### src/rtl/rf_wb_scheduler_if.sv
// Register-file write-port scheduling bundle.
// Groups every signal exchanged between the scheduler and its neighbours:
//   WB stage      : wb_wr, wb_addr, wb_data          -> scheduler, wb_hold back
//   LU issue      : lu_iss_valid, lu_iss_addr        -> scheduler, lu_iss_ready back
//   LU result     : lu_res_valid, lu_res_addr/data   -> scheduler, lu_res_ready back
//   ID stage      : id_rs, id_rt, id_rd              -> scheduler, id_stall back
//   RF write port : rf_wr, rf_addr, rf_data          <- scheduler
// Modport slave is taken by the scheduler; modport master by the surrounding pipeline.
interface rf_wb_scheduler_if #(
    parameter int DATA_W = 32
);
    logic              wb_wr;
    logic [4:0]        wb_addr;
    logic [DATA_W-1:0] wb_data;
    logic              wb_hold;

    logic              lu_iss_valid;
    logic [4:0]        lu_iss_addr;
    logic              lu_iss_ready;

    logic              lu_res_valid;
    logic [4:0]        lu_res_addr;
    logic [DATA_W-1:0] lu_res_data;
    logic              lu_res_ready;

    logic [4:0]        id_rs;
    logic [4:0]        id_rt;
    logic [4:0]        id_rd;
    logic              id_stall;

    logic              rf_wr;
    logic [4:0]        rf_addr;
    logic [DATA_W-1:0] rf_data;

    modport slave (
        input  wb_wr, wb_addr, wb_data,
        output wb_hold,
        input  lu_iss_valid, lu_iss_addr,
        output lu_iss_ready,
        input  lu_res_valid, lu_res_addr, lu_res_data,
        output lu_res_ready,
        input  id_rs, id_rt, id_rd,
        output id_stall,
        output rf_wr, rf_addr, rf_data
    );

    modport master (
        output wb_wr, wb_addr, wb_data,
        input  wb_hold,
        output lu_iss_valid, lu_iss_addr,
        input  lu_iss_ready,
        output lu_res_valid, lu_res_addr, lu_res_data,
        input  lu_res_ready,
        output id_rs, id_rt, id_rd,
        input  id_stall,
        input  rf_wr, rf_addr, rf_data
    );
endinterface

### src/rtl/rf_wb_scheduler.sv
// Register-file write-port scheduler and long-latency-unit ownership tracker.
// The WB stage normally owns the single RF write port; long-latency unit (LU)
// results use idle cycles, and after STARVE_LIM consecutive denied cycles the
// LU result is forced through while WB is held for one cycle. A per-register
// busy scoreboard marks destinations of outstanding LU ops and drives the
// ID-stage RAW/WAW stall. No register contents are stored here.
// Ports:
//   clk  - clock, all state updates on posedge
//   rst  - synchronous active-high reset
//   bus  - rf_wb_scheduler_if.slave: WB, LU issue/result, ID query, RF write port
// All bus outputs are combinational from registered state and current inputs.
module rf_wb_scheduler #(
    parameter int DATA_W     = 32,
    parameter int MAX_PEND   = 4,
    parameter int STARVE_LIM = 3
) (
    input  logic               clk,
    input  logic               rst,
    rf_wb_scheduler_if.slave   bus
);
    localparam int PEND_W   = $clog2(MAX_PEND + 1);
    localparam int STARVE_W = (STARVE_LIM > 1) ? $clog2(STARVE_LIM) : 1;
    localparam logic [PEND_W-1:0]   PEND_MAX   = PEND_W'(MAX_PEND);
    localparam logic [STARVE_W-1:0] STARVE_TOP = STARVE_W'(STARVE_LIM - 1);

    typedef enum logic {
        ST_NORM  = 1'b0,
        ST_FORCE = 1'b1
    } state_t;

    state_t              state_reg;
    state_t              state_next;
    logic [STARVE_W-1:0] starve_reg;
    logic [STARVE_W-1:0] starve_next;
    logic [PEND_W-1:0]   pend_reg;
    logic [PEND_W-1:0]   pend_next;
    logic [31:1]         busy_reg;
    logic [31:1]         busy_next;
    logic [31:0]         busy_vec;

    logic              wb_claim;
    logic              wb_hold;
    logic              res_ready;
    logic              iss_ready;
    logic              res_acc;
    logic              iss_acc;
    logic              rf_wr;
    logic [4:0]        rf_addr;
    logic [DATA_W-1:0] rf_data;

    // $0 is never owned; bit 0 of the lookup vector is hard-wired clear so
    // the busy lookups need no separate zero-register test.
    assign busy_vec = {busy_reg, 1'b0};

    // A WB write to $0 is a no-op and leaves the port free for the LU.
    assign wb_claim = bus.wb_wr && (bus.wb_addr != 5'd0);

    // Issue sees the registered busy bits only, so an issue to a register
    // whose result retires in the same cycle is refused.
    assign iss_ready = (pend_reg < PEND_MAX) && !busy_vec[bus.lu_iss_addr];
    assign iss_acc   = bus.lu_iss_valid && iss_ready;
    assign res_acc   = bus.lu_res_valid && res_ready;

    // Write-port arbitration and starvation FSM.
    always_comb begin
        state_next  = state_reg;
        starve_next = starve_reg;
        wb_hold     = 1'b0;
        res_ready   = 1'b0;
        rf_wr       = 1'b0;
        rf_addr     = bus.wb_addr;
        rf_data     = bus.wb_data;

        unique case (state_reg)
            ST_NORM: begin
                if (wb_claim) begin
                    rf_wr = 1'b1;
                    if (bus.lu_res_valid) begin
                        // Result denied; count consecutive losses.
                        if (starve_reg == STARVE_TOP) begin
                            state_next  = ST_FORCE;
                            starve_next = '0;
                        end else begin
                            starve_next = starve_reg + STARVE_W'(1);
                        end
                    end else begin
                        starve_next = '0;
                    end
                end else begin
                    res_ready   = bus.lu_res_valid;
                    rf_addr     = bus.lu_res_addr;
                    rf_data     = bus.lu_res_data;
                    rf_wr       = bus.lu_res_valid && (bus.lu_res_addr != 5'd0);
                    starve_next = '0;
                end
            end
            ST_FORCE: begin
                // WB freezes and re-presents; the starved result takes the port.
                wb_hold     = 1'b1;
                res_ready   = 1'b1;
                rf_addr     = bus.lu_res_addr;
                rf_data     = bus.lu_res_data;
                rf_wr       = bus.lu_res_valid && (bus.lu_res_addr != 5'd0);
                starve_next = '0;
                state_next  = ST_NORM;
            end
            default: begin
                state_next  = ST_NORM;
                starve_next = '0;
            end
        endcase
    end

    // Outstanding-op count. A simultaneous issue and retire cancel out; a
    // retire with nothing outstanding is a protocol error and must not wrap.
    always_comb begin
        pend_next = pend_reg;
        unique case ({iss_acc, res_acc})
            2'b10:   pend_next = pend_reg + PEND_W'(1);
            2'b01:   pend_next = (pend_reg != '0) ? pend_reg - PEND_W'(1) : pend_reg;
            default: pend_next = pend_reg;
        endcase
    end

    // Per-register ownership: issue sets, retire clears, each at its own
    // address. If both hit one register (only possible on a protocol error,
    // since a busy register refuses issue) the new owner wins.
    generate
        for (genvar gi = 1; gi < 32; gi++) begin : g_busy
            logic set_hit;
            logic clr_hit;
            assign set_hit       = iss_acc && (bus.lu_iss_addr == 5'(gi));
            assign clr_hit       = res_acc && (bus.lu_res_addr == 5'(gi));
            assign busy_next[gi] = set_hit || (busy_reg[gi] && !clr_hit);
        end
    endgenerate

    always_ff @(posedge clk) begin
        if (rst) begin
            state_reg  <= ST_NORM;
            starve_reg <= '0;
            pend_reg   <= '0;
            busy_reg   <= '0;
        end else begin
            state_reg  <= state_next;
            starve_reg <= starve_next;
            pend_reg   <= pend_next;
            busy_reg   <= busy_next;
        end
    end

    // ID stall uses registered ownership only; a result retiring this cycle
    // is forwarded by the RF itself, not bypassed here.
    assign bus.id_stall     = busy_vec[bus.id_rs] | busy_vec[bus.id_rt] | busy_vec[bus.id_rd];
    assign bus.wb_hold      = wb_hold;
    assign bus.lu_iss_ready = iss_ready;
    assign bus.lu_res_ready = res_ready;
    assign bus.rf_wr        = rf_wr;
    assign bus.rf_addr      = rf_addr;
    assign bus.rf_data      = rf_data;
endmodule

### src/flat_wrapper.sv
// flat-port wrapper written by rule: the top's interface ports become plain ports
module rf_wb_scheduler_flat 
#(
    parameter int DATA_W     = 32,
    parameter int MAX_PEND   = 4,
    parameter int STARVE_LIM = 3
)
  (clk, rst, bus_wb_wr, bus_wb_addr, bus_wb_data, bus_wb_hold, bus_lu_iss_valid, bus_lu_iss_addr, bus_lu_iss_ready, bus_lu_res_valid, bus_lu_res_addr, bus_lu_res_data, bus_lu_res_ready, bus_id_rs, bus_id_rt, bus_id_rd, bus_id_stall, bus_rf_wr, bus_rf_addr, bus_rf_data);
  rf_wb_scheduler_if #(.DATA_W(DATA_W)) bus_i ();
  input  logic clk;
  input  logic rst;
  input wire logic [$bits(bus_i.wb_wr)-1:0] bus_wb_wr;
  input wire logic [$bits(bus_i.wb_addr)-1:0] bus_wb_addr;
  input wire logic [$bits(bus_i.wb_data)-1:0] bus_wb_data;
  output wire logic [$bits(bus_i.wb_hold)-1:0] bus_wb_hold;
  input wire logic [$bits(bus_i.lu_iss_valid)-1:0] bus_lu_iss_valid;
  input wire logic [$bits(bus_i.lu_iss_addr)-1:0] bus_lu_iss_addr;
  output wire logic [$bits(bus_i.lu_iss_ready)-1:0] bus_lu_iss_ready;
  input wire logic [$bits(bus_i.lu_res_valid)-1:0] bus_lu_res_valid;
  input wire logic [$bits(bus_i.lu_res_addr)-1:0] bus_lu_res_addr;
  input wire logic [$bits(bus_i.lu_res_data)-1:0] bus_lu_res_data;
  output wire logic [$bits(bus_i.lu_res_ready)-1:0] bus_lu_res_ready;
  input wire logic [$bits(bus_i.id_rs)-1:0] bus_id_rs;
  input wire logic [$bits(bus_i.id_rt)-1:0] bus_id_rt;
  input wire logic [$bits(bus_i.id_rd)-1:0] bus_id_rd;
  output wire logic [$bits(bus_i.id_stall)-1:0] bus_id_stall;
  output wire logic [$bits(bus_i.rf_wr)-1:0] bus_rf_wr;
  output wire logic [$bits(bus_i.rf_addr)-1:0] bus_rf_addr;
  output wire logic [$bits(bus_i.rf_data)-1:0] bus_rf_data;
  assign bus_i.wb_wr = bus_wb_wr;
  assign bus_i.wb_addr = bus_wb_addr;
  assign bus_i.wb_data = bus_wb_data;
  assign bus_wb_hold = bus_i.wb_hold;
  assign bus_i.lu_iss_valid = bus_lu_iss_valid;
  assign bus_i.lu_iss_addr = bus_lu_iss_addr;
  assign bus_lu_iss_ready = bus_i.lu_iss_ready;
  assign bus_i.lu_res_valid = bus_lu_res_valid;
  assign bus_i.lu_res_addr = bus_lu_res_addr;
  assign bus_i.lu_res_data = bus_lu_res_data;
  assign bus_lu_res_ready = bus_i.lu_res_ready;
  assign bus_i.id_rs = bus_id_rs;
  assign bus_i.id_rt = bus_id_rt;
  assign bus_i.id_rd = bus_id_rd;
  assign bus_id_stall = bus_i.id_stall;
  assign bus_rf_wr = bus_i.rf_wr;
  assign bus_rf_addr = bus_i.rf_addr;
  assign bus_rf_data = bus_i.rf_data;
  rf_wb_scheduler #(.DATA_W(DATA_W), .MAX_PEND(MAX_PEND), .STARVE_LIM(STARVE_LIM)) u_core (.clk(clk), .rst(rst), .bus(bus_i));
endmodule
### config.mk
export PLATFORM = ihp-sg13g2
export DESIGN_NAME = rf_wb_scheduler_flat
export DESIGN_NICKNAME = d
export VERILOG_FILES = /design/src/rtl/rf_wb_scheduler_if.sv /design/src/rtl/rf_wb_scheduler.sv /design/src/flat_wrapper.sv
export SDC_FILE = /design/constraint.sdc
export NUM_CORES = 1
export LEC_CHECK = 0
export ABC_AREA = 0
export BUFFER_PORTS_ARGS = -buffer_cell sg13g2_buf_2
export CORE_UTILIZATION = 53
export CTS_CLUSTER_SIZE = 5
export DETAILED_ROUTE_END_ITERATION = 6
export GPL_TIMING_DRIVEN = 0
export PLACE_DENSITY_LB_ADDON = 0.2
export SLEW_MARGIN = 10
export SYNTH_ARGS = -nofsm -noshare
export SYNTH_HDL_FRONTEND = slang
export SYNTH_SLANG_ARGS = --single-unit
### constraint.sdc
create_clock -name clk -period 1.7 [get_ports clk]
set_input_delay 0.34 -clock clk [delete_from_list [all_inputs] [get_ports clk]]
set_output_delay 0.34 -clock clk [all_outputs]
set_load 0.005 [all_outputs]
### ihp-sg13g2_excerpts/config.mk
# From ihp-sg13g2/config.mk (excerpt)
# A value set with ?= is a default, which the design's own settings replace.
export DONT_USE_CELLS += \
sg13g2_lgcp_1 \
sg13g2_sighold \
sg13g2_slgcp_1 \
sg13g2_dfrbp_2
export IO_PLACER_V ?= Metal2
export IO_PLACER_H ?= Metal3
export MIN_ROUTING_LAYER    ?= Metal2
export MAX_ROUTING_LAYER    ?= Metal5
### ihp-sg13g2_excerpts/tech.lef
# From ihp-sg13g2/lef/sg13g2_tech.lef (excerpt)
LAYER Metal2
  TYPE ROUTING ;
  DIRECTION VERTICAL ;
  PITCH 0.48 ;
  WIDTH 0.20 ;
END Metal2
LAYER Metal3
  TYPE ROUTING ;
  DIRECTION HORIZONTAL ;
  PITCH 0.42 ;
  WIDTH 0.20 ;
END Metal3
LAYER Metal4
  TYPE ROUTING ;
  DIRECTION VERTICAL ;
  PITCH 0.48 ;
  WIDTH 0.20 ;
END Metal4
LAYER Metal5
  TYPE ROUTING ;
  DIRECTION HORIZONTAL ;
  PITCH 0.42 ;
  WIDTH 0.20 ;
END Metal5
# From ihp-sg13g2/lef/sg13g2_stdcell.lef (excerpt)
SITE CoreSite
  CLASS CORE ;
  SIZE 0.48 BY 3.78 ;
END CoreSite
### ihp-sg13g2_excerpts/setRC.tcl
# From ihp-sg13g2/setRC.tcl (excerpt)
# kohm/um and pF/um, for estimates until the routed wires are extracted.
set_layer_rc -layer Metal2 -resistance 2.53519E-03 -capacitance 1.69121E-04
set_layer_rc -layer Metal3 -resistance 1.54329E-03 -capacitance 1.82832E-04
set_layer_rc -layer Metal4 -resistance 6.31424E-04 -capacitance 1.66454E-04
set_layer_rc -layer Metal5 -resistance 6.84051E-04 -capacitance 8.57431E-05
set_wire_rc -signal -resistance 2.07259E-03 -capacitance 1.73072E-04
set_wire_rc -clock -resistance 2.48603E-03 -capacitance 1.44812E-04
### ihp-sg13g2_excerpts/cells.lib
/* Parts of the Liberty data used for synthesis and timing (excerpt, values as in the source). It
   holds, for a selection of cell families, the type with the most instances after synthesis of the
   first run. Some cells of the worst setup path after synthesis of the first run are included.
   Delay tables are given for some arcs of that path. Everything else is left out. */
/* ihp-sg13g2/lib/sg13g2_stdcell_typ_1p20V_25C.lib */
library (sg13g2_stdcell_typ_1p20V_25C) {
  delay_model : table_lookup;
  capacitive_load_unit (1,pf);
  leakage_power_unit : "1pW";
  time_unit : "1ns";
  voltage_unit : "1V";
  input_threshold_pct_fall : 50;
  input_threshold_pct_rise : 50;
  nom_temperature : 25;
  nom_voltage : 1.2;
  output_threshold_pct_fall : 50;
  output_threshold_pct_rise : 50;
  slew_lower_threshold_pct_fall : 20;
  slew_lower_threshold_pct_rise : 20;
  slew_upper_threshold_pct_fall : 80;
  slew_upper_threshold_pct_rise : 80;
  operating_conditions (sg13g2_stdcell_typ_1p20V_25C) {
    process : 1;
    temperature : 25;
    voltage : 1.2;
  }
  lu_table_template (TIMING_DELAY_7x7ds1) {
    variable_1 : input_net_transition;
    variable_2 : total_output_net_capacitance;
  }
  cell (sg13g2_buf_1) {
    area : 7.2576;
    pin (X) {
      direction : "output";
      function : "A";
      timing () {
        related_pin : "A";
        timing_sense : positive_unate;
        timing_type : combinational;
        cell_rise (TIMING_DELAY_7x7ds1) {
          index_1 ("0.0186, 0.0966, 0.174, 0.3294, 0.6408, 1.263, 2.5074");
          index_2 ("0.001, 0.0234, 0.039, 0.0648, 0.108, 0.18, 0.3");
          values ( \
            "0.0497009, 0.115315, 0.158891, 0.230819, 0.350969, 0.551218, 0.884669", \
            "0.0829743, 0.149228, 0.192875, 0.26469, 0.385024, 0.585176, 0.91895", \
            "0.103788, 0.170779, 0.214343, 0.286279, 0.406452, 0.606907, 0.940268", \
            "0.132908, 0.202704, 0.246186, 0.317797, 0.437829, 0.63809, 0.971759", \
            "0.172056, 0.249008, 0.292117, 0.363637, 0.483223, 0.683356, 1.01661", \
            "0.224761, 0.315172, 0.358203, 0.429152, 0.5489, 0.747993, 1.08054", \
            "0.295565, 0.406667, 0.45348, 0.525325, 0.64542, 0.845755, 1.1786" \
          );
        }
      }
    }
    pin (A) {
      direction : "input";
      capacitance : 0.00226339;
      rise_capacitance : 0.00229273;
      fall_capacitance : 0.00223405;
    }
  }
  cell (sg13g2_dfrbpq_1) {
    area : 48.9888;
    cell_leakage_power : 510.516;
    pin (Q) {
      direction : "output";
      function : "IQ";
    }
    pin (CLK) {
      direction : "input";
      capacitance : 0.00276968;
      rise_capacitance : 0.00296935;
      fall_capacitance : 0.00253673;
    }
    pin (D) {
      direction : "input";
      capacitance : 0.00141962;
      rise_capacitance : 0.00140953;
      fall_capacitance : 0.00142972;
    }
    pin (RESET_B) {
      direction : "input";
      capacitance : 0.00508666;
      rise_capacitance : 0.00509659;
      fall_capacitance : 0.00507838;
    }
    ff (IQ,IQN) {
      clear : "RESET_B'";
      clocked_on : "CLK";
      next_state : "D";
    }
  }
  cell (sg13g2_mux2_1) {
    area : 18.144;
    cell_leakage_power : 246.339;
    pin (X) {
      direction : "output";
      function : "(!S*A0)+(S*A1)";
    }
    pin (A0) {
      direction : "input";
      capacitance : 0.00278055;
      rise_capacitance : 0.00282301;
      fall_capacitance : 0.00273808;
    }
    pin (A1) {
      direction : "input";
      capacitance : 0.00288461;
      rise_capacitance : 0.0029269;
      fall_capacitance : 0.00284232;
    }
    pin (S) {
      direction : "input";
      capacitance : 0.00505031;
      rise_capacitance : 0.00509659;
      fall_capacitance : 0.00500403;
    }
  }
  cell (sg13g2_nor2b_1) {
    area : 9.072;
    pin (Y) {
      direction : "output";
      function : "!(A+!B_N)";
      timing () {
        related_pin : "B_N";
        timing_sense : positive_unate;
        timing_type : combinational;
        cell_fall (TIMING_DELAY_7x7ds1) {
          index_1 ("0.0186, 0.0966, 0.174, 0.3294, 0.6408, 1.263, 2.5074");
          index_2 ("0.001, 0.0234, 0.039, 0.0648, 0.108, 0.18, 0.3");
          values ( \
            "0.0589287, 0.112919, 0.147915, 0.205441, 0.3015, 0.46138, 0.72774", \
            "0.0923238, 0.147495, 0.182569, 0.240117, 0.336242, 0.49602, 0.762228", \
            "0.113054, 0.169206, 0.204346, 0.261917, 0.358008, 0.517771, 0.78403", \
            "0.141796, 0.200574, 0.23575, 0.293502, 0.38953, 0.549345, 0.81555", \
            "0.180153, 0.243676, 0.279303, 0.336598, 0.432651, 0.592597, 0.858562", \
            "0.227179, 0.300972, 0.337455, 0.394904, 0.490573, 0.650177, 0.915576", \
            "0.280666, 0.371576, 0.412031, 0.471462, 0.567971, 0.728887, 0.994759" \
          );
        }
      }
    }
    pin (A) {
      direction : "input";
      capacitance : 0.00292348;
      rise_capacitance : 0.00299738;
      fall_capacitance : 0.00284958;
    }
    pin (B_N) {
      direction : "input";
      capacitance : 0.00226593;
      rise_capacitance : 0.00229613;
      fall_capacitance : 0.00223574;
    }
  }
  cell (sg13g2_o21ai_1) {
    area : 9.072;
    cell_leakage_power : 126.64;
    pin (Y) {
      direction : "output";
      function : "!((A1+A2)*B1)";
    }
    pin (A1) {
      direction : "input";
      capacitance : 0.00337155;
      rise_capacitance : 0.00346418;
      fall_capacitance : 0.00327892;
    }
    pin (A2) {
      direction : "input";
      capacitance : 0.0033406;
      rise_capacitance : 0.00352754;
      fall_capacitance : 0.00315366;
    }
    pin (B1) {
      direction : "input";
      capacitance : 0.00320963;
      rise_capacitance : 0.00329962;
      fall_capacitance : 0.00311964;
    }
  }
}
# After elaboration in Yosys (flattened, before gate mapping)
# Cells that the tools add are included.
[totals] ram_bits=0 out_inout_bits=42 romBits=0 latchBits=0 wordCells=274 input_bits=99 register_bits=37 n_memories=0
[op_classes] add_sub_neg=3 reduce_logical=166 shift=0 bitwise_logic=3 multipliers=0 eq_ne=66 n_mux=27 n_div=0 n_lt_le_gt_ge=5
[ops] operator="$eq A5 B5 Y1 const B" n=32
[ops] operator="$logic_and A1 B1 Y1" n=98
[ops] operator="$eq A5 B4 Y1 const B" n=16
[ops] operator="$pmux W32 S2" n=1
[ops] operator="$eq A5 B3 Y1 const B" n=8
[ops] operator="$logic_not A1 Y1" n=32
[ops] operator="$mux W32" n=1
[ops] operator="$logic_or A1 B1 Y1" n=31
[ops] operator="$lt A5 B6 Y1 const B" n=4
[ops] operator="$bmux W1 S5" n=4
[ops] operator="$eq A5 B2 Y1 const B" n=4
[ops] operator="$eq A5 B1 Y1 const B" n=2
[ops] operator="$mux W1" n=10
[ops] operator="$pmux W5 S2" n=1
[ops] operator="$reduce_bool A5 Y1" n=2
[ops] operator="$mux W2" n=3
[ops] operator="$pmux W1 S2" n=3
[ops] operator="$pmux W3 S2" n=1
[ops] operator="$mux W5" n=1
[ops] operator="$eq A2 B2 Y1 const B" n=2
[ops] operator="$pmux W2 S2" n=1
[ops] operator="$add A3 B1 Y3 const B" n=1
[ops] operator="$lt A3 B3 Y1 const B" n=1
[ops] operator="$mux W3" n=1
[ops] operator="9 further kinds" n=10

# Logic depth before layout (Yosys ltp)
# Gate-level depths: netlist of the first run.
[depth] word_depth=9 ltp_mapped=10 mapped_depth_nobuf=6

# Least setup slack after synthesis of the first run
# No wires, ideal clock.
[synth_path] kind="input -> output" from="input port bus_id_rd[1]" to="output port bus_id_stall" slack_ps=79 required_time_ps=1360 n_path_buf=1 stages=7 t_arrival_ps=1281 path_cell_list="buf_1 -> mux2_1 -> mux2_1 -> mux4_1 -> nor2b_1 -> a21oi_1 -> nand3b_1"
[synth_via] elab_chain_len=3
[synth_lines] item="start: declaration" line_no="flat_wrapper.sv:25" text="input wire logic [$bits(bus_i.id_rd)-1:0] bus_id_rd;"
[synth_lines] item="$bmux W1 S5" line_no="rf_wb_scheduler.sv:154" text="assign bus.id_stall = busy_vec[bus.id_rs] | busy_vec[bus.id_rt] | busy_vec[bus.id_rd];"
[synth_lines] item="$mux W1 (implied by the code)" line_no="rf_wb_scheduler.sv:154"
[synth_lines] item="$or A1 B1 Y1" line_no="rf_wb_scheduler.sv:154"
[synth_lines] item="end: declaration" line_no="flat_wrapper.sv:26" text="output wire logic [$bits(bus_i.id_stall)-1:0] bus_id_stall;"
# No other way between the ends. The select of a mux whose other input is x is not followed.

# Worst setup path in the final report of the first run
[layout_path] from="input port bus_lu_iss_addr[0]" to="output port bus_lu_iss_ready"
[layout_via] elab_chain_len=4
[layout_lines] item="start: declaration" line_no="flat_wrapper.sv:17" text="input wire logic [$bits(bus_i.lu_iss_addr)-1:0] bus_lu_iss_addr;"
[layout_lines] item="$bmux W1 S5" line_no="rf_wb_scheduler.sv:60" text="assign iss_ready = (pend_reg < PEND_MAX) && !busy_vec[bus.lu_iss_addr];"
[layout_lines] item="$mux W1 (implied by the code)" line_no="rf_wb_scheduler.sv:60"
[layout_lines] item="$logic_not A1 Y1" line_no="rf_wb_scheduler.sv:60"
[layout_lines] item="$logic_and A1 B1 Y1" line_no="rf_wb_scheduler.sv:60"
[layout_lines] item="end: declaration" line_no="flat_wrapper.sv:18" text="output wire logic [$bits(bus_i.lu_iss_ready)-1:0] bus_lu_iss_ready;"
# No other way between the ends. The select of a mux whose other input is x is not followed.

# Use of the excerpt's cells after synthesis of the first run
[synth_cell_usage] lib_cell="o21ai_1" n=52 total_area_um2=471.7
[synth_cell_usage] lib_cell="mux2_1" n=47 total_area_um2=852.8
[synth_cell_usage] lib_cell="dfrbpq_1" n=37 total_area_um2=1812.6
[synth_cell_usage] lib_cell="buf_1" n=27 total_area_um2=196.0
[synth_cell_usage] lib_cell="nor2b_1" n=23 total_area_um2=208.7
[synth_cell_usage] lib_cell="other types (29)" n=186 total_area_um2=2873.9
[synth_cell_usage] lib_cell="all cells" n=372 total_area_um2=6415.6

# Slew, load and delay along the worst setup path after synthesis of the first run
# No wires, ideal clock.
[synth_launch] kind="input -> output" input_arrival_ns=0.3400
[synth_path_arcs] lib_cell="buf_1" arc="A->X" edge_in_out="rise->rise" input_slew_ns=0.0000 load_cap_pF=0.0628 arc_delay_ns=0.2172 out_arrival_ns=0.5572
[synth_path_arcs] lib_cell="mux2_1" arc="S->X" edge_in_out="rise->fall" input_slew_ns=0.2628 load_cap_pF=0.0028 arc_delay_ns=0.2161 out_arrival_ns=0.7734
[synth_path_arcs] lib_cell="mux2_1" arc="A1->X" edge_in_out="fall->fall" input_slew_ns=0.0355 load_cap_pF=0.0027 arc_delay_ns=0.1097 out_arrival_ns=0.8830
[synth_path_arcs] lib_cell="mux4_1" arc="A0->X" edge_in_out="fall->fall" input_slew_ns=0.0348 load_cap_pF=0.0022 arc_delay_ns=0.1711 out_arrival_ns=1.0542
[synth_path_arcs] lib_cell="nor2b_1" arc="B_N->Y" edge_in_out="fall->fall" input_slew_ns=0.0379 load_cap_pF=0.0028 arc_delay_ns=0.0716 out_arrival_ns=1.1257
[synth_path_arcs] lib_cell="a21oi_1" arc="B1->Y" edge_in_out="fall->rise" input_slew_ns=0.0237 load_cap_pF=0.0031 arc_delay_ns=0.0587 out_arrival_ns=1.1844
[synth_path_arcs] lib_cell="nand3b_1" arc="C->Y" edge_in_out="rise->fall" input_slew_ns=0.0543 load_cap_pF=0.0050 arc_delay_ns=0.0964 out_arrival_ns=1.2809
[synth_capture] t_arrival_ns=1.2809 required_time_ns=1.3600 slack_ns=0.0791

==> results of run 1 <==
## through the flow
| step | instances | worst slack, ps | cell area, µm² |
|---|---|---|---|
| finish | 581 | -12.4 | 8720 |
| global route | 581 | -58.1 | 8720 |
| CTS | 577 | 1.95 | 8520 |
| detailed placement | 556 | -691 | 7980 |
| global placement | 533 | -89.8 | 7810 |
| floorplan | 408 | 79.1 | 6680 |
## final timing paths
kind	startpoint	end	slack (ps)	depth (start not counted)
max	bus_lu_iss_addr[0]	bus_lu_iss_ready	-10	11
max reg2reg	u_core.busy_reg[31]	u_core.busy_reg[3]	110	11
min	u_core.starve_reg[0]	u_core.state_reg	280	1
min reg2reg	u_core.starve_reg[0]	u_core.state_reg	280	1
## cell type report
class	count	area (µm²)
fillers	502	2860
tie cells	37	269
inverters	5	27.2
repair buffers	161	1750
flip-flops and latches	37	1820
plain buffers	45	584
multi-input cells	284	4120
clock inverters	3	16.3
clock buffers	9	131
## per-layer routing
metal	vias to the layer above	wire (µm)	GRT usage
Metal5	-	87	0
Metal4	14	937	0.00393
Metal3	186	7340	0.159
Metal2	1801	10100	0.313
Metal1	1849	-	-
## power groups by stage
stage / combinational (W) / sequential [W] / clock [W]
after floorplan: 0.000295 / 0.00121 / 0
after global placement: 0.000457 / 0.00121 / 0
after detailed placement: 0.000482 / 0.00121 / 0
after CTS: 0.000532 / 0.00120 / 0.000420
after global routing: 0.000594 / 0.00120 / 0.000461
final: 0.000565 / 0.00120 / 0.000411
## timing repair
item	CTS	global route
pin swaps	5	5
setup endpoints to repair	67	34
setup buffers	9	4
gates resized for setup	47	21
## critical path, delay by kind of cell
| family | cells | cell delay, ps |
|---|---|---|
| buffers and inverters | 7 | 670 |
| AOI/OAI and AO/OA | 2 | 170 |
| muxes | 1 | 150 |
| and+or+nand+nor | 1 | 40 |
## kinds of logic after synthesis
family	count (synthesis)	synth area share
AND/OR/NAND/NOR	121	0.200
buffers and inverters	50	0.0764
multiplexers	78	0.317
other	1	0.00113
XOR/XNOR	1	0.00226
flip-flops	37	0.283
AO/OA/AOI/OAI	84	0.120
## synthesized netlist by cell type, types with 3 or more instances
cell      number
a22oi_1        3
mux2_1        47
nor2b_1       23
o21ai_1       52
buf_2          8
dfrbpq_1      37
and2_1         3
nand4_1        3
nand2_1       10
or4_1         21
nor2_1         5
nand3b_1      11
nand2b_1      10
inv_1          5
buf_1         27
buf_4          7
mux4_1        31
a21oi_1       28
nor3_1         6
nor4_1         4
nand3_1       12
or3_1          3
==> flow_summary.yaml, run 1 <==
status:
  status: "complete, but fails checks"
  violations: "negative setup slack"
timing:
  tightest_slew_ps: 231
  max_slew_margin: 0.908
  drv_fanout: 0
  period_share: 1.01
  fin_ws_ps: -12.4
  finalClockSkew_ps: 7.40
  fmax_mhz: 584
  finalSetupTns_ps: -12.4
  rsz0062_at_grt: "true"
  hold_slack_ps: 283
  setup_violations: 1
  drv_slew: 0
  min_period_ps: 1710
  hold_violations: 0
global_route:
  grt_first_pass_wirelength_um: 27000
  grt_start_max_net_pins: 9
  antenna_found_initial: 0
  grt_usage: 0.114
  first_global_vias: 3685
  grt.overflow.total: 0
drt:
  vias: 3850
  drc: 0
  dr.pass1.iters: 4
  wl_um: 18500
  wl_per_cell_um: 31.8
  avgViaCountPerCell: 6.63
  ant_nets: 0
  drtIter0Drc: 335
die:
  io-pin-count: 141
  die_w_um: 145
  coreArea_um2: 11600
  die_area_um2: 21000
  die_y_um: 145
  start_util: 0.554
  num_rows: 28
  tap_cells: 0
critical_path:
  worstPathCellList: "buf_4, buf_2, buf_2, mux4_1, a22oi_1, a22oi_1, buf_4, buf_8, buf_16, nor2_2, buf_2"
  worst_ep_arrival_time_ps: 1370
  crit_type: "primary input to output pin"
  critPathLaunchType: "primary input"
  path_common_cell: "buf_2"
  end_kind: "output pin"
  cp_max_fo: 8
  cp.required_ps: 1360
  cpMaxStageDelayCell: "mux4_1"
  slowest_delay_ps: 150
power:
  total_power_w: 0.00217
  leakagePower_nw: 247
  switching_share: 0.204
  vdd_drop_max_v: 0.00774
  internal_power_w: 0.00173
  p_clk_frac: 0.189
  p_comb_frac: 0.260
  seqPwrFrac: 0.551
  p_sw_w: 0.000444
  power_density_nw_per_um2: 249
clock_network:
  numCtsBuffers: 9
  insertion_delay_ps: 230
  clkTransAtPathRegs_ps: 40
  clockRootBuffer: "buf_4"
  htreeDepth: 3
  cts_tree: "built"
  cts.sinks: 37
  ctsHoldBuffers: 0
  ctsLongestPathBuffers: 2
synthesis:
  synth.top_cells.by_area: "dfrbpq_1 28%, mux4_1 18%, mux2_1 13%, o21ai_1 7.4%, or4_1 4.8%"
  synth_top_cell_area_share: 0.283
  synth_cell_type_count: 34
  yosysWarnings: 1
  syn_area_per_cell_um2: 17.2
  ys_ff_latch: 37
  syn_area_um2: 6420
  synth_ff_type: "dfrbpq_1"
  synth_top_area_cell: "dfrbpq_1"
  synth-seq-area-share: 0.283
  synth_cells: 372
layout:
  final_common_cell: "buf_2"
  largest_reg_flops: 31
  area_growth_syn_to_layout_pct: 35.9
  drive_above_1_share: 0.332
  most-common-layout-cells: "141 x buf_2, 52 x o21ai_1, 47 x mux2_1, 37 x tiehi, 36 x buf_1"
  antenna_cells: 0
  nets: 679
  utilization: 0.753
run:
  maxCapViolations: 0
place:
  globalplace.congestion: 0.609
  port_buffers: 125
  dpl.hpwl_um: 14500
worst_hold_path:
  min_path_type: "flip-flop to flip-flop"
No activity file was read; power rests on OpenSTA's default activity.
==> run 2, diff against run 1 <==
Settings changed: RECOVER_POWER from default to 50.
==> run 2 against run 1 <==
The run still ends with negative setup slack unresolved; clock power about the same; sequential power is essentially flat; routed wire length is 0.29% lower; combinational power is 0.7% lower; via count fell by 0.65%.
==> flow_summary.yaml, run 2 (same netlist as run 1, synthesis figures left out) <==
power:
  vdd_drop_max_v: 0.00773
  power_density_nw_per_um2: 249
  leakagePower_nw: 247
timing:
  finalClockSkew_ps: 5.42
  drv_slew: 0
  tightest_slew_ps: 230
  fin_ws_ps: -8.97
  max_slew_margin: 0.908
  period_share: 1.01
  rsz0062_at_grt: "true"
  finalSetupTns_ps: -12.0
  setup_violations: 2
  hold_violations: 0
  drv_fanout: 0
  fmax_mhz: 585
  min_period_ps: 1710
status:
  status: "complete, but fails checks"
  violations: "negative setup slack"
drt:
  drtIter0Drc: 306
  wl_metal3_um: 7370
  vias: 3825
  drt-metal2-wl_um: 9810
  ant_nets: 0
  drc: 0
  dr.pass1.iters: 4
  wl_um: 18400
  wl_metal4_um: 1180
  wl_per_cell_um: 31.7
  avgViaCountPerCell: 6.58
global_route:
  grt_first_pass_wirelength_um: 27000
  first_global_vias: 3685
  grt.overflow.total: 0
  antenna_found_initial: 0
  grt_usage: 0.114
  grt_start_max_net_pins: 9
clock_network:
  insertion_delay_ps: 230
  ctsHoldBuffers: 0
  cts.sinks: 37
  htreeDepth: 3
  cts_tree: "built"
  ctsLongestPathBuffers: 2
  numCtsBuffers: 9
  clockRootBuffer: "buf_4"
  clkTransAtPathRegs_ps: 40
critical_path:
  slowest_delay_ps: 190
  cp.buffers_inverters: 8
  worstRegToRegCells: 11
  rr_startpoint: "u_core.busy_reg[31]"
  cp.depth: 12
  startpoint: "bus_lu_iss_addr[1]"
  worst_ep_arrival_time_ps: 1370
  cpMaxStageDelayCell: "mux4_1"
  cp_max_fo: 8
  path_common_cell: "buf_16"
  end_kind: "output pin"
  cpLargestDelayFamily: "buffers and inverters"
  crit_type: "primary input to output pin"
  worstPathCellList: "buf_16, buf_16, buf_16, buf_16, mux4_1, a22oi_1, a22oi_1, buf_4, buf_8, buf_16, nor2_2, buf_2"
  cp.required_ps: 1360
  critPathLaunchType: "primary input"
place:
  globalplace.congestion: 0.609
  placed_cells: 556
  dpl.hpwl_um: 14500
  pre_cts_slack_ps: -691
  port_buffers: 125
layout:
  antenna_cells: 0
  fill_cells: 507
  largest_reg_flops: 31
  multi_input_area_um2: 4120
  seqCellArea_um2: 1820
  stdcell_count: 581
  drive_above_1_share: 0.313
  nets: 679
  area_growth_syn_to_layout_pct: 35.6
  most-common-layout-cells: "130 x buf_2, 52 x o21ai_1, 47 x mux2_1, 47 x buf_1, 37 x tiehi"
  final_common_cell: "buf_2"
die:
  io-pin-count: 141
  coreArea_um2: 11600
  die_area_um2: 21000
  die_w_um: 145
  start_util: 0.554
  tap_cells: 0
  die_y_um: 145
  num_rows: 28
worst_hold_path:
  min_path_type: "flip-flop to flip-flop"
  holdPathStages: 1
  hp-start: "u_core.starve_reg[1]"
run:
  maxCapViolations: 0
==> run 2: layer usage <==
layer / track usage / up-vias / part of all wire
Metal3: 0.159 / 202 / 0.40
Metal4: 0.00393 / 6 / 0.064
Metal5: 0 / - / 0.0031
Metal2: 0.313 / 1770 / 0.53
Metal1: - / 1847 / -
==> run 2: final timing paths <==
path,end,slack [ps]
max,bus_lu_iss_ready,-9
min,u_core.starve_reg[1],280
max reg2reg,u_core.busy_reg[3],60
min reg2reg,u_core.starve_reg[1],280
==> run 2: cell type report <==
| class | count | share of cell area |
|---|---|---|
| plain buffers | 45 | 0.0667 |
| clock buffers | 9 | 0.0150 |
| inverters | 5 | 0.00313 |
| tie cells | 37 | 0.0309 |
| multi-input cells | 284 | 0.473 |
| flip-flops and latches | 37 | 0.210 |
| clock inverters | 3 | 0.00188 |
| repair buffers | 161 | 0.200 |
==> run 2: stage by stage <==
stage	cell area, µm²	hold WS, ps	power (W)	utilization
global placement	7810	262	0.00167	0.674
global route	8700	301	0.00225	0.751
floorplan	6680	248	0.00150	-
CTS	8520	282	0.00215	0.736
detailed placement	7980	272	0.00169	0.689
finish	8700	279	0.00217	0.751
==> run 2: timing repair <==
item                       CTS  global route
setup endpoints to repair   67            34
setup buffers                9             4
resized for setup           47            21
pin swaps                    5             5
==> run 2: worst reg2reg max path, stage delays in order (launching register included) <==
cell and delay [ps]:
dfrbpq_1 220, mux4_1 210, nand2b_2 40, and4_1 160, a22oi_1 70, buf_4 110, buf_8 80, buf_1 150
or3_1 180, buf_4 80, buf_2 110, o21ai_1 110
==> run 2: power breakdown <==
| part | internal [W] | switching (W) |
|---|---|---|
| Clock | 0.000199 | 0.000209 |
| Sequential | 0.00119 | 0.00000798 |
| Combinational | 0.000338 | 0.000223 |
==> run 3, diff against run 2 <==
Settings changed: CORE_ASPECT_RATIO from default to 1.5, CORE_MARGIN from default to 17.
==> run 3 against run 2 <==
The run still ends with negative setup slack unresolved; clock skew is 1.4 ps lower; flip-flop and latch count unchanged; die area decreased by 0.64%; non-clock buffer count is 15 higher; final cell count is 2.6% higher; total power hardly changed; maximum frequency rose by 0.33%; sequential power about the same; critical path depth down 2; worst setup slack gained 5.6 ps; sequential share of layout area down 0.35 points; utilization fell by 0.50 points; critical path type unchanged; highest routed layer unchanged.
==> flow_summary.yaml, run 3 (same netlist as run 1, synthesis figures left out) <==
status:
  status: "complete, but fails checks"
  violations: "negative setup slack"
timing:
  hold_violations: 0
  finalClockSkew_ps: 4.01
  drv_slew: 0
  tightest_slew_ps: 234
  min_period_ps: 1700
  hold_slack_ps: 277
  drv_fanout: 0
  setup_violations: 2
  period_share: 1.00
  fin_ws_ps: -3.35
  max_slew_margin: 0.907
  fmax_mhz: 587
  rsz0062_at_grt: "true"
critical_path:
  worstRegToRegCells: 11
  worst_ep_arrival_time_ps: 1360
  end_kind: "output pin"
  critPathLaunchType: "primary input"
  crit_type: "primary input to output pin"
  cp_max_fo: 8
  cp.required_ps: 1360
power:
  power_density_nw_per_um2: 246
  p_comb_frac: 0.263
  leakagePower_nw: 259
  vdd_drop_max_v: 0.00286
  p_sw_w: 0.000433
  seqPwrFrac: 0.553
  p_clk_frac: 0.185
  total_power_w: 0.00217
  internal_power_w: 0.00173
  switching_share: 0.200
place:
  port_buffers: 125
  dpl.hpwl_um: 14500
  globalplace.congestion: 0.588
die:
  die_w_um: 124
  io-pin-count: 141
  die_y_um: 169
  die_area_um2: 20900
  tap_cells: 0
  num_rows: 35
  coreArea_um2: 11800
  start_util: 0.543
drt:
  drc: 0
  drtIter0Drc: 339
  avgViaCountPerCell: 6.59
  dr.pass1.iters: 5
  vias: 3929
  wl_um: 17900
  wl_per_cell_um: 30.0
  ant_nets: 0
clock_network:
  clkTransAtPathRegs_ps: 40
  insertion_delay_ps: 230
  htreeDepth: 3
  clockRootBuffer: "buf_4"
  ctsHoldBuffers: 0
  cts.sinks: 37
  ctsLongestPathBuffers: 2
  numCtsBuffers: 9
  cts_tree: "built"
layout:
  drive_above_1_share: 0.312
  antenna_cells: 0
  area_growth_syn_to_layout_pct: 37.4
  largest_reg_flops: 31
  nets: 694
  most-common-layout-cells: "141 x buf_2, 54 x buf_1, 52 x o21ai_1, 47 x mux2_1, 37 x tiehi"
  final_common_cell: "buf_2"
run:
  maxCapViolations: 0
worst_hold_path:
  holdPathStages: 1
  min_path_type: "flip-flop to flip-flop"
global_route:
  grt.overflow.total: 0
  grt_usage: 0.115
  antenna_found_initial: 0
  first_global_vias: 3588
  grt_first_pass_wirelength_um: 26300
  grt_start_max_net_pins: 9
[run 3: layout make-up]
type                       instances  area, µm²
timing repair buffer             177       1870
multi-input combinational        284       4120
inverter                           5       27.2
tie                               37        269
clock inverter                     3       16.3
sequential                        37       1820
clock buffer                       9        131
buffer                            44        564
fill                             503       3000
[run 3: path summary, 6_finish.rpt]
kind / slack, ps / start / endpoint
max: -3 / bus_wb_addr[3] / bus_rf_data[30]
min: 280 / u_core.starve_reg[0] / u_core.state_reg
max reg2reg: 80 / u_core.busy_reg[28] / u_core.busy_reg[15]
min reg2reg: 280 / u_core.starve_reg[0] / u_core.state_reg
[run 3: critical path: stages]
cell     delay (ps)
buf_16           60
or4_1           220
o21ai_1         100
buf_2           120
buf_8            90
buf_16           70
buf_16           60
buf_16           70
mux2_1          160
buf_2            90
[run 3: timing repair]
action	4_1_cts	5_1_grt
endpoints found under the setup margin	67	28
gates resized for setup	46	18
setup buffers	5	24
pin swaps	4	4
[run 3: routing by layer]
| metal | global-route usage | vias up | routed length (µm) |
|---|---|---|---|
| Metal3 | 0.137 | 206 | 6150 |
| Metal5 | 0 | - | 9 |
| Metal4 | 0.00483 | 4 | 1130 |
| Metal2 | 0.349 | 1843 | 10600 |
| Metal1 | - | 1876 | - |
[run 3: per-stage QoR]
stage / setup TNS (ps) / worst slack, ps / utilization / area [µm²] / instances
finish: -6.31 / -3.35 / 0.746 / 8810 / 596
global route: -385 / -52.1 / 0.746 / 8810 / 596
CTS: -14.1 / -14.1 / 0.719 / 8490 / 573
detailed placement: -24050 / -734 / 0.675 / 7980 / 556
global placement: -1220 / -115 / 0.661 / 7810 / 533
floorplan: 0 / 79.1 / - / 6680 / 408
[run 3: power by group through the flow]
stage	sequential [W]	combinational (W)	clock (W)
floorplan	0.00121	0.000295	0
global placement	0.00121	0.000458	0
detailed placement	0.00121	0.000483	0
CTS	0.00120	0.000530	0.000412
global route	0.00120	0.000601	0.000450
finish	0.00120	0.000569	0.000401
